`src/rtl/operand_fetch_if.sv`:
```
// Operand-fetch bus: upstream decode handshake, writeback port and ALU-side outputs.
interface operand_fetch_if #(
  parameter int unsigned AW = 5
);
  logic          in_valid;
  logic          in_ready;
  logic [AW-1:0] rs_addr;
  logic [AW-1:0] rt_addr;
  logic [AW-1:0] rd_addr;
  logic          rd_we;
  logic          use_imm;
  logic          sign_ext;
  logic [15:0]   imm;
  logic [5:0]    funct;
  logic          flush;
  logic          wb_en;
  logic [AW-1:0] wb_addr;
  logic [31:0]   wb_data;
  logic          out_valid;
  logic          out_ready;
  logic [31:0]   a;
  logic [31:0]   b;
  logic [5:0]    alu_op;
  logic [AW-1:0] out_rd_addr;
  logic          out_rd_we;

  modport slave (
    input  in_valid, rs_addr, rt_addr, rd_addr, rd_we, use_imm, sign_ext, imm, funct,
           flush, wb_en, wb_addr, wb_data, out_ready,
    output in_ready, out_valid, a, b, alu_op, out_rd_addr, out_rd_we
  );

  modport master (
    output in_valid, rs_addr, rt_addr, rd_addr, rd_we, use_imm, sign_ext, imm, funct,
           flush, wb_en, wb_addr, wb_data, out_ready,
    input  in_ready, out_valid, a, b, alu_op, out_rd_addr, out_rd_we
  );
endinterface

```
`src/rtl/operand_fetch.sv`:
```
// MIPS operand-fetch stage: register file read with writeback bypass, registered ALU operands.
// Optional per-register pending scoreboard enabled by defining OPF_SCOREBOARD_EN.
module operand_fetch #(
  parameter int unsigned NREGS = 32,
  parameter int unsigned AW    = 5
) (
  input logic            clk,
  input logic            reset_n,
  operand_fetch_if.slave bus
);
  localparam int unsigned DW = 32;
  localparam int unsigned IW = 16;
  localparam int unsigned FW = 6;

  logic [DW-1:0] regs_q [NREGS];

  logic          valid_q, valid_d;
  logic [DW-1:0] a_q, a_d;
  logic [DW-1:0] b_q, b_d;
  logic [FW-1:0] op_q, op_d;
  logic [AW-1:0] rd_q, rd_d;
  logic          we_q, we_d;

  logic          wb_live_c;
  logic          accept_c;
  logic          hazard_c;
  logic [DW-1:0] rs_val_c;
  logic [DW-1:0] rt_val_c;
  logic [DW-1:0] imm_ext_c;

  assign wb_live_c = bus.wb_en && (bus.wb_addr != '0);

  // Source reads: r0 reads zero, a live writeback to the same address wins over the array
  always_comb begin
    rs_val_c = regs_q[bus.rs_addr];
    rt_val_c = regs_q[bus.rt_addr];
    if (bus.rs_addr == '0)
      rs_val_c = '0;
    else if (wb_live_c && (bus.wb_addr == bus.rs_addr))
      rs_val_c = bus.wb_data;
    if (bus.rt_addr == '0)
      rt_val_c = '0;
    else if (wb_live_c && (bus.wb_addr == bus.rt_addr))
      rt_val_c = bus.wb_data;
  end

  assign imm_ext_c = bus.sign_ext ? {{(DW-IW){bus.imm[IW-1]}}, bus.imm}
                                  : {{(DW-IW){1'b0}}, bus.imm};

`ifdef OPF_SCOREBOARD_EN
  logic [NREGS-1:0] pend_q, pend_d;
  logic             rs_busy_c, rt_busy_c, rd_busy_c;

  // A pending register is no longer busy if its writeback lands this cycle
  assign rs_busy_c = pend_q[bus.rs_addr] && !(bus.wb_en && (bus.wb_addr == bus.rs_addr));
  assign rt_busy_c = pend_q[bus.rt_addr] && !(bus.wb_en && (bus.wb_addr == bus.rt_addr));
  assign rd_busy_c = pend_q[bus.rd_addr] && !(bus.wb_en && (bus.wb_addr == bus.rd_addr));
  assign hazard_c  = rs_busy_c || (!bus.use_imm && rt_busy_c) || (bus.rd_we && rd_busy_c);

  // Set on accept is applied last so it wins over a same-edge clear
  always_comb begin
    pend_d = pend_q;
    if (bus.wb_en)
      pend_d[bus.wb_addr] = 1'b0;
    if (bus.flush && valid_q && we_q)
      pend_d[rd_q] = 1'b0;
    if (accept_c && bus.rd_we && (bus.rd_addr != '0))
      pend_d[bus.rd_addr] = 1'b1;
  end

  always_ff @(posedge clk or negedge reset_n) begin
    if (!reset_n) pend_q <= '0;
    else          pend_q <= pend_d;
  end
`else
  assign hazard_c = 1'b0;
`endif

  assign bus.in_ready = !bus.flush && (!valid_q || bus.out_ready) && !hazard_c;
  assign accept_c     = bus.in_valid && bus.in_ready;

  always_comb begin
    valid_d = valid_q;
    a_d     = a_q;
    b_d     = b_q;
    op_d    = op_q;
    rd_d    = rd_q;
    we_d    = we_q;
    if (bus.flush) begin
      valid_d = 1'b0;
    end else if (accept_c) begin
      valid_d = 1'b1;
      a_d     = rs_val_c;
      b_d     = bus.use_imm ? imm_ext_c : rt_val_c;
      op_d    = bus.funct;
      rd_d    = bus.rd_addr;
      we_d    = bus.rd_we;
    end else if (bus.out_ready) begin
      valid_d = 1'b0;
    end
  end

  always_ff @(posedge clk or negedge reset_n) begin
    if (!reset_n) begin
      valid_q <= 1'b0;
      a_q     <= '0;
      b_q     <= '0;
      op_q    <= '0;
      rd_q    <= '0;
      we_q    <= 1'b0;
    end else begin
      valid_q <= valid_d;
      a_q     <= a_d;
      b_q     <= b_d;
      op_q    <= op_d;
      rd_q    <= rd_d;
      we_q    <= we_d;
    end
  end

  // Writeback is independent of the handshake and of flush
  always_ff @(posedge clk or negedge reset_n) begin
    if (!reset_n) begin
      for (int unsigned i = 0; i < NREGS; i++) regs_q[i] <= '0;
    end else if (wb_live_c) begin
      regs_q[bus.wb_addr] <= bus.wb_data;
    end
  end

  assign bus.out_valid   = valid_q;
  assign bus.a           = a_q;
  assign bus.b           = b_q;
  assign bus.alu_op      = op_q;
  assign bus.out_rd_addr = rd_q;
  assign bus.out_rd_we   = we_q;
endmodule

```
`src/flat_wrapper.sv`:
```
// flat-port wrapper written by rule: the top's interface ports become plain ports
module operand_fetch_flat 
#(
  parameter int unsigned NREGS = 32,
  parameter int unsigned AW    = 5
)
  (clk, reset_n, bus_in_valid, bus_rs_addr, bus_rt_addr, bus_rd_addr, bus_rd_we, bus_use_imm, bus_sign_ext, bus_imm, bus_funct, bus_flush, bus_wb_en, bus_wb_addr, bus_wb_data, bus_out_ready, bus_in_ready, bus_out_valid, bus_a, bus_b, bus_alu_op, bus_out_rd_addr, bus_out_rd_we);
  operand_fetch_if #(.AW(AW)) bus_i ();
  input logic clk;
  input logic reset_n;
  input wire logic [$bits(bus_i.in_valid)-1:0] bus_in_valid;
  input wire logic [$bits(bus_i.rs_addr)-1:0] bus_rs_addr;
  input wire logic [$bits(bus_i.rt_addr)-1:0] bus_rt_addr;
  input wire logic [$bits(bus_i.rd_addr)-1:0] bus_rd_addr;
  input wire logic [$bits(bus_i.rd_we)-1:0] bus_rd_we;
  input wire logic [$bits(bus_i.use_imm)-1:0] bus_use_imm;
  input wire logic [$bits(bus_i.sign_ext)-1:0] bus_sign_ext;
  input wire logic [$bits(bus_i.imm)-1:0] bus_imm;
  input wire logic [$bits(bus_i.funct)-1:0] bus_funct;
  input wire logic [$bits(bus_i.flush)-1:0] bus_flush;
  input wire logic [$bits(bus_i.wb_en)-1:0] bus_wb_en;
  input wire logic [$bits(bus_i.wb_addr)-1:0] bus_wb_addr;
  input wire logic [$bits(bus_i.wb_data)-1:0] bus_wb_data;
  input wire logic [$bits(bus_i.out_ready)-1:0] bus_out_ready;
  output wire logic [$bits(bus_i.in_ready)-1:0] bus_in_ready;
  output wire logic [$bits(bus_i.out_valid)-1:0] bus_out_valid;
  output wire logic [$bits(bus_i.a)-1:0] bus_a;
  output wire logic [$bits(bus_i.b)-1:0] bus_b;
  output wire logic [$bits(bus_i.alu_op)-1:0] bus_alu_op;
  output wire logic [$bits(bus_i.out_rd_addr)-1:0] bus_out_rd_addr;
  output wire logic [$bits(bus_i.out_rd_we)-1:0] bus_out_rd_we;
  assign bus_i.in_valid = bus_in_valid;
  assign bus_i.rs_addr = bus_rs_addr;
  assign bus_i.rt_addr = bus_rt_addr;
  assign bus_i.rd_addr = bus_rd_addr;
  assign bus_i.rd_we = bus_rd_we;
  assign bus_i.use_imm = bus_use_imm;
  assign bus_i.sign_ext = bus_sign_ext;
  assign bus_i.imm = bus_imm;
  assign bus_i.funct = bus_funct;
  assign bus_i.flush = bus_flush;
  assign bus_i.wb_en = bus_wb_en;
  assign bus_i.wb_addr = bus_wb_addr;
  assign bus_i.wb_data = bus_wb_data;
  assign bus_i.out_ready = bus_out_ready;
  assign bus_in_ready = bus_i.in_ready;
  assign bus_out_valid = bus_i.out_valid;
  assign bus_a = bus_i.a;
  assign bus_b = bus_i.b;
  assign bus_alu_op = bus_i.alu_op;
  assign bus_out_rd_addr = bus_i.out_rd_addr;
  assign bus_out_rd_we = bus_i.out_rd_we;
  operand_fetch #(.NREGS(NREGS), .AW(AW)) u_core (.clk(clk), .reset_n(reset_n), .bus(bus_i));
endmodule
```
`config.mk`:
```
export PLATFORM = asap7
export DESIGN_NAME = operand_fetch_flat
export DESIGN_NICKNAME = d
export VERILOG_FILES = /design/src/rtl/operand_fetch_if.sv /design/src/rtl/operand_fetch.sv /design/src/flat_wrapper.sv
export SDC_FILE = /design/constraint.sdc
export NUM_CORES = 2
export LEC_CHECK = 0
export BUFFER_PORTS_ARGS = -buffer_cell BUFx2_ASAP7_75t_R
export CAP_MARGIN = 5
export CORE_UTILIZATION = 51
export CORNER = TC
export DETAILED_ROUTE_END_ITERATION = 8
export GPL_TIMING_DRIVEN = 0
export PLACE_DENSITY = 0.69
export SLEW_MARGIN = 20
export SYNTH_ARGS = -nofsm -noshare
export SYNTH_HDL_FRONTEND = slang
export SYNTH_SLANG_ARGS = --single-unit
```
`constraint.sdc`:
```
# times in ps, capacitances in fF
create_clock -name clk -period 323 [get_ports clk]
set_input_delay 0 -clock clk [delete_from_list [all_inputs] [get_ports clk]]
set_output_delay 0 -clock clk [all_outputs]
set_load 0.5 [all_outputs]
```
### Word level (Yosys, flattened, before mapping)

Cells that the tools add are included.
Widths: inputs -> output; s select.

| storage, ports and cells | value |
|---|---|
| flip-flop bits (word level) | 1101 |
| latch bits | 0 |
| memory bits (writable) | 0 |
| ROM bits | 0 |
| input bits | 83 |
| output and inout bits | 78 |
| word-level logic and storage cells | 80 |
| memories kept | 0 |

| operators by class | value |
|---|---|
| add/sub/neg operators | 0 |
| $mul | 0 |
| divide/modulo/power cells | 0 |
| order comparisons | 4 |
| equal/unequal tests | 2 |
| shift-type cells | 0 |
| mux-type cells | 18 |
| bitwise operators | 4 |
| reductions and logical operators | 14 |

Operators by type and width:

| kind | number |
|---|---|
| $bwmux 1024 | 1 |
| $mux 32 | 11 |
| $bmux 32 s5 | 2 |
| $demux 32 s5 | 1 |
| $ge 6x6->1 const B | 3 |
| $not 5->6 | 3 |
| $eq 5x5->1 | 2 |
| $logic_not 5->1 | 2 |
| $logic_and 1x1->1 | 6 |
| $lt 6x1->1 const B | 1 |
| $reduce_bool 5->1 | 1 |
| $mux 1 | 3 |
| $reduce_bool 3->1 | 1 |
| $logic_not 1->1 | 2 |
| $reduce_and 2->1 | 1 |
| $logic_or 1x1->1 | 1 |
| $not 1->1 | 1 |

### Depth between registers and ports, before layout

| depth | value |
|---|---|
| depth in word-level cells | 7 |
| gate-level depth with buffers | 11 |
| mapped depth without buffers | 7 |

### Worst setup path before layout

Ideal clock, no wire load.

| timing path | value |
|---|---|
| path type | register -> register |
| start | register u_core.regs_q[404] (netlist name) |
| end | register u_core.a_q[20] (netlist: u_core.bus.a[20]) |
| library setup time | 8.7 ps |
| arrival | 275.4 ps |
| required time | 314.3 ps |
| setup slack | 38.9 ps |
| cell stages (with the launch flop) | 8 |
| path buffers | 0 |
| clock period less this slack | 284.1 ps |
| path through | DFFASRHQNx1 > NAND2x1 > OA211x2 > OR3x1 > OA211x2 > OR4x1 > OA211x2 > AO221x1 |

| between the ends | value |
|---|---|
| cells in the longest elaborated chain, start to end | 5 |

RTL lines:

| item | line | text |
|---|---|---|
| from (decl) | operand_fetch.sv:15 | `logic [DW-1:0] regs_q [NREGS];` |
| from (signal, indexed assignment) | operand_fetch.sv:126 | `regs_q[bus.wb_addr] <= bus.wb_data;` |
| $bmux 32 s5 | operand_fetch.sv:35 | `rs_val_c = regs_q[bus.rs_addr];` |
| $mux 32 (implied by the code) (2 in series) | operand_fetch.sv:35 |  |
| $mux 32 | operand_fetch.sv:39 | `else if (wb_live_c && (bus.wb_addr == bus.rs_addr))` |
| $mux 32 | operand_fetch.sv:37 | `if (bus.rs_addr == '0)` |
| to (signal assigned) | operand_fetch.sv:106 | `a_q <= '0;` |
| to (signal assigned) | operand_fetch.sv:113 | `a_q <= a_d;` |
| to (decl) | operand_fetch.sv:18 | `logic [DW-1:0] a_q, a_d;` |

No other way between the ends. The select of a mux whose other input is x is not followed.
A chain may end at the register's enable or synchronous reset.

### Worst setup path after layout

| timing path | value |
|---|---|
| start | input port bus_rt_addr[1] |
| end | register u_core.b_q[3] (netlist: u_core.bus.b[3]) |

| between the ends | value |
|---|---|
| cells in the longest elaborated chain, start to end | 7 |
| elaborated cells between the ends (all ways) | 10 |
| classes of those cells | eq/ne: 1; mux: 6; bitwise: 1; reduce/logical: 2 |

RTL lines:

| item | line | text |
|---|---|---|
| from (decl) | flat_wrapper.sv:13 | `input wire logic [$bits(bus_i.rt_addr)-1:0] bus_rt_addr;` |
| $not 5->6 (implied by the code) | operand_fetch.sv:36 | `rt_val_c = regs_q[bus.rt_addr];` |
| $bmux 32 s5 | operand_fetch.sv:36 |  |
| $mux 32 (implied by the code) (2 in series) | operand_fetch.sv:36 |  |
| $mux 32 | operand_fetch.sv:43 | `else if (wb_live_c && (bus.wb_addr == bus.rt_addr))` |
| $mux 32 * | operand_fetch.sv:41 | `if (bus.rt_addr == '0)` |
| $mux 32 * | operand_fetch.sv:94 | `b_d = bus.use_imm ? imm_ext_c : rt_val_c;` |
| to (signal assigned) | operand_fetch.sv:107 | `b_q <= '0;` |
| to (signal assigned) | operand_fetch.sv:114 | `b_q <= b_d;` |
| to (decl) | operand_fetch.sv:19 | `logic [DW-1:0] b_q, b_d;` |

Mark *: on every way between the ends. The rest lies on a longest branch, timed or not. The select of a mux whose other input is x is not followed.

==> results.txt <==
The flow ran to the end, but the final reports show violations. The final reports fail on negative setup slack. The total power was 14.4 mW.

In the final design database the tool counted 9,174 nets. The core footprint is 1880 um2, and the total number of vias is 99,100. The final count of hold timing violations is 0. The placed instance area was 1040 um2; the share of final-layout standard cells stronger than drive strength 1 was 27.4%. The final antenna-violating net count is 0. STA classifies the critical path endpoint as a flop.

The required time at the endpoint of the critical path was 405 ps. The synthesized design contains 1,069 register bits. The portion of the post-synthesis area used by sequential elements is 41.9%.

For the post-route worst setup slack, the log shows -33.5 ps. STA classifies the critical path startpoint as an input port. The run gives 58.7% as the post-route core utilization. In this run the clock root is driven by a BUFx16f. Kind of critical path: input port to flop. For this block, the initial DRC count from the detailed router was 4,658. The clock slew seen by the registers of the worst setup and hold paths works out to 18 ps. Measured against its own limit, the worst slew margin works out to 30.8%. Dividing the detail-routed wire length by the instance count gives 5.43 um. The run gives 84 as the maximum number of pins on one net before global-route repair.

In this run the power density over the cells is 13,000 nW/um2. The clock passes through at most 3 buffers. The run gives 725 nW as the leakage power. Measured along the x axis, the die boundary spans 45.5 um. Setup repair after global routing could not meet its margin everywhere. At the later pin of the worst-skew pair, clock insertion delay measures 112 ps. Along the worst path, the maximum fanout reaches 10. For this block, the routed nets add up to 51.8 mm of wire. For the post-synthesis instance total, the log shows 7,460. The logs give 75,700 for the via count of the first global-routing pass and 51.5% for the initial core utilization.

Counting every sink on the clock net gives 1,069. A synthesized cell averages 0.130 um2. Leaving out fill and tap cells, the most frequent cells in the layout are 1,312 x AO21x1, 1,135 x BUFx2, 1,069 x DFFASRHQNx1, 1,069 x TIEHIx1, 1,052 x NOR2x1. The number of H-tree levels was 2. The min-delay analysis places its worst path in the category input port to flop. Tightest hold margin: 9.00 ps.

Counting distinct cell types in the post-synthesis netlist gives 35. The die is 45.5 um tall. After floorplanning, the core was divided into 160 placement rows. The maximum frequency from static timing analysis was 2800 MHz.

The wire length of the first global-routing pass is 64.5 mm. After routing the design area is 1100 um2. Synthesized cell area: 967 um2. Max-cap violations in this run came to 0. The synthesis warning total is 1, and the area of the die is 2070 um2. Fill cell instance count of the final layout: 10,100.

After detailed routing, the number of vias per cell comes to 10.4. The routability-driven placement congestion ratio came out at 0.838. For the maximum clock skew at final layout, the log shows 13.8 ps. From synthesis to final layout, the design area changed by 14.0%. Setup violations remaining at the end of the flow were counted as 86. The library cell used most frequently in the layout, excluding fill and tap cells, is AO21x1. The transition time at the pin with the least slew margin came out at 222 ps.

Global routing consumed, over all layers together, 28.5% of the routing resources. The logs give 0 for the overall overflow remaining after global route and 37.3 mm for the final HPWL from detailed placement. Clock tree synthesis inserted a total of 60 buffers.

After detailed routing, the number of remaining DRC violations is 0. 0 antenna diodes ended up in the layout. During I/O placement, the number of pins put on the boundary was 161. The worst path needs 357 ps of the cycle, external delays included. TritonCTS built the clock tree. The post-placement worst setup slack was -88.2 ps. The run gives 7 as the first-pass detailed-route iteration total. The worst-case IR drop observed on VDD is 10,400 uV. Dividing the final minimum period by the clock period gives 110%. The run gives 438 ps as the critical path arrival.

The tools report the final count of pins violating max slew as 0. Port buffering added 151 buffers.
-- logic make-up (layout without fill, tap and decap cells) --
| family | Yosys count | in the layout | synth area share [%] |
|---|---|---|---|
| and+or+nand+nor | 2502 | 2503 | 22.7 |
| AOI/OAI and AO/OA | 2490 | 2490 | 26.5 |
| buffers and inverters | 1388 | 1999 | 8.69 |
| other | 1 | 1069 | 0.00452 |
| xor gates and xnor gates | 10 | 10 | 0.166 |
| DFF | 1069 | 1069 | 41.9 |
-- synth_stat cells --
cell type | n | area [um2]
OR5x1 | 4 | 0.467
AO33x2 | 1 | 0.146
TIEHIx1 | 1 | 0.0437
BUFx6f | 9 | 1.31
BUFx2 | 684 | 49.9
AOI211x1 | 4 | 0.700
OR2x2 | 56 | 4.90
OR3x1 | 294 | 25.7
BUFx4f | 2 | 0.233
XNOR2x2 | 10 | 1.60
OA21x2 | 93 | 9.49
DFFASRHQNx1 | 1069 | 405
AO221x1 | 117 | 17.1
INVx1 | 642 | 28.1
BUFx3 | 48 | 4.20
OR4x1 | 31 | 3.16
AOI21x1 | 4 | 0.467
AOI221x1 | 4 | 0.816
AND2x2 | 123 | 10.8
NAND2x1 | 797 | 69.7
OA211x2 | 836 | 97.5
BUFx12f | 1 | 0.262
INVx2 | 1 | 0.0583
AND3x1 | 108 | 9.45
AO222x2 | 4 | 0.700
INVx3 | 1 | 0.0729
OAI21x1 | 57 | 6.65
AO22x1 | 4 | 0.525
OA22x2 | 18 | 2.62
AO21x1 | 1312 | 115
AND5x1 | 2 | 0.233
NOR2x1 | 1053 | 92.1
AOI22x1 | 22 | 3.21
AO32x1 | 14 | 1.63
AND4x1 | 34 | 3.47
-- worst paths after layout --
path                                     from            endpoint  slack [ps]  cells after the start
max in group asynchronous             reset_n  u_core.regs_q[232]         -17                     11
hold reg to reg              u_core.bus.b[23]    u_core.bus.b[23]          72                      2
setup / recovery               bus_rt_addr[1]     u_core.bus.b[3]         -34                     10
setup reg to reg           u_core.regs_q[642]     u_core.bus.a[2]         -19                      7
min in group asynchronous             reset_n  u_core.regs_q[790]          18                      8
hold / removal                bus_wb_data[14]    u_core.bus.a[14]           9                      5
-- metrics by stage --
| stage | cells | setup TNS, ps |
|---|---|---|
| finish | 9541 | -821 |
| global route | 9541 | -8.58 |
| CTS | 9524 | -1.40 |
| detailed placement | 9096 | -4828 |
| global placement | 9080 | -1788300 |
| floorplan | 8528 | 0 |
-- cell type report --
type	instances	area, um2	area share, %
inverter	644	28.2	2.56
multi-input combinational	5003	479	43.4
tie	1069	46.8	4.24
sequential	1069	405	36.8
buffer	744	56.1	5.09
clock buffer	79	29.1	2.64
tap	401	11.7	1.06
clock inverter	32	3.70	0.336
timing repair buffer	500	43.2	3.91
-- layer usage --
layer	global-route usage, %	up-vias	wire (um)
M1	-	27400	-
M2	49.3	49900	11200
M3	49.6	14900	20700
M4	22.7	5199	11500
M5	19.6	1437	6380
M6	2.74	201	1670
M7	1.07	-	343
-- timing repair --
action | 4_1_cts | 5_1_grt
setup buffers | 10 | 15
hold endpoints to repair | 1385 | 0
hold buffers | 307 | 0
setup endpoints to repair | 65 | 96
pin swaps | 4 | 7
gates cloned | 0 | 2
-- critical path: stages --
cell and delay [ps]:
BUFx3 26, BUFx2 73, BUFx2 71, BUFx2 66, OA211x2 42, OR3x1 21
AO21x1 26, AND4x1 45, OA22x2 27, BUFx2 18
-- flip-flops by register name, summed over array words and instances, names as in the netlist --
register                flops
u_core.regs_q             992
u_core.bus.a               32
u_core.bus.b               32
u_core.bus.alu_op           6
u_core.bus.out_rd_addr      5
u_core.bus.out_rd_we        1
u_core.bus.out_valid        1
-- power by group --
group	internal (mW)	switching [mW]	leakage (nW)	total (mW)
sequential	4.83	1.17	197	6.00
clock	2.07	1.57	51.0	3.64
combinational	2.31	2.40	477	4.71
total	9.21	5.14	725	14.4
No activity file was read; power rests on OpenSTA's default activity.
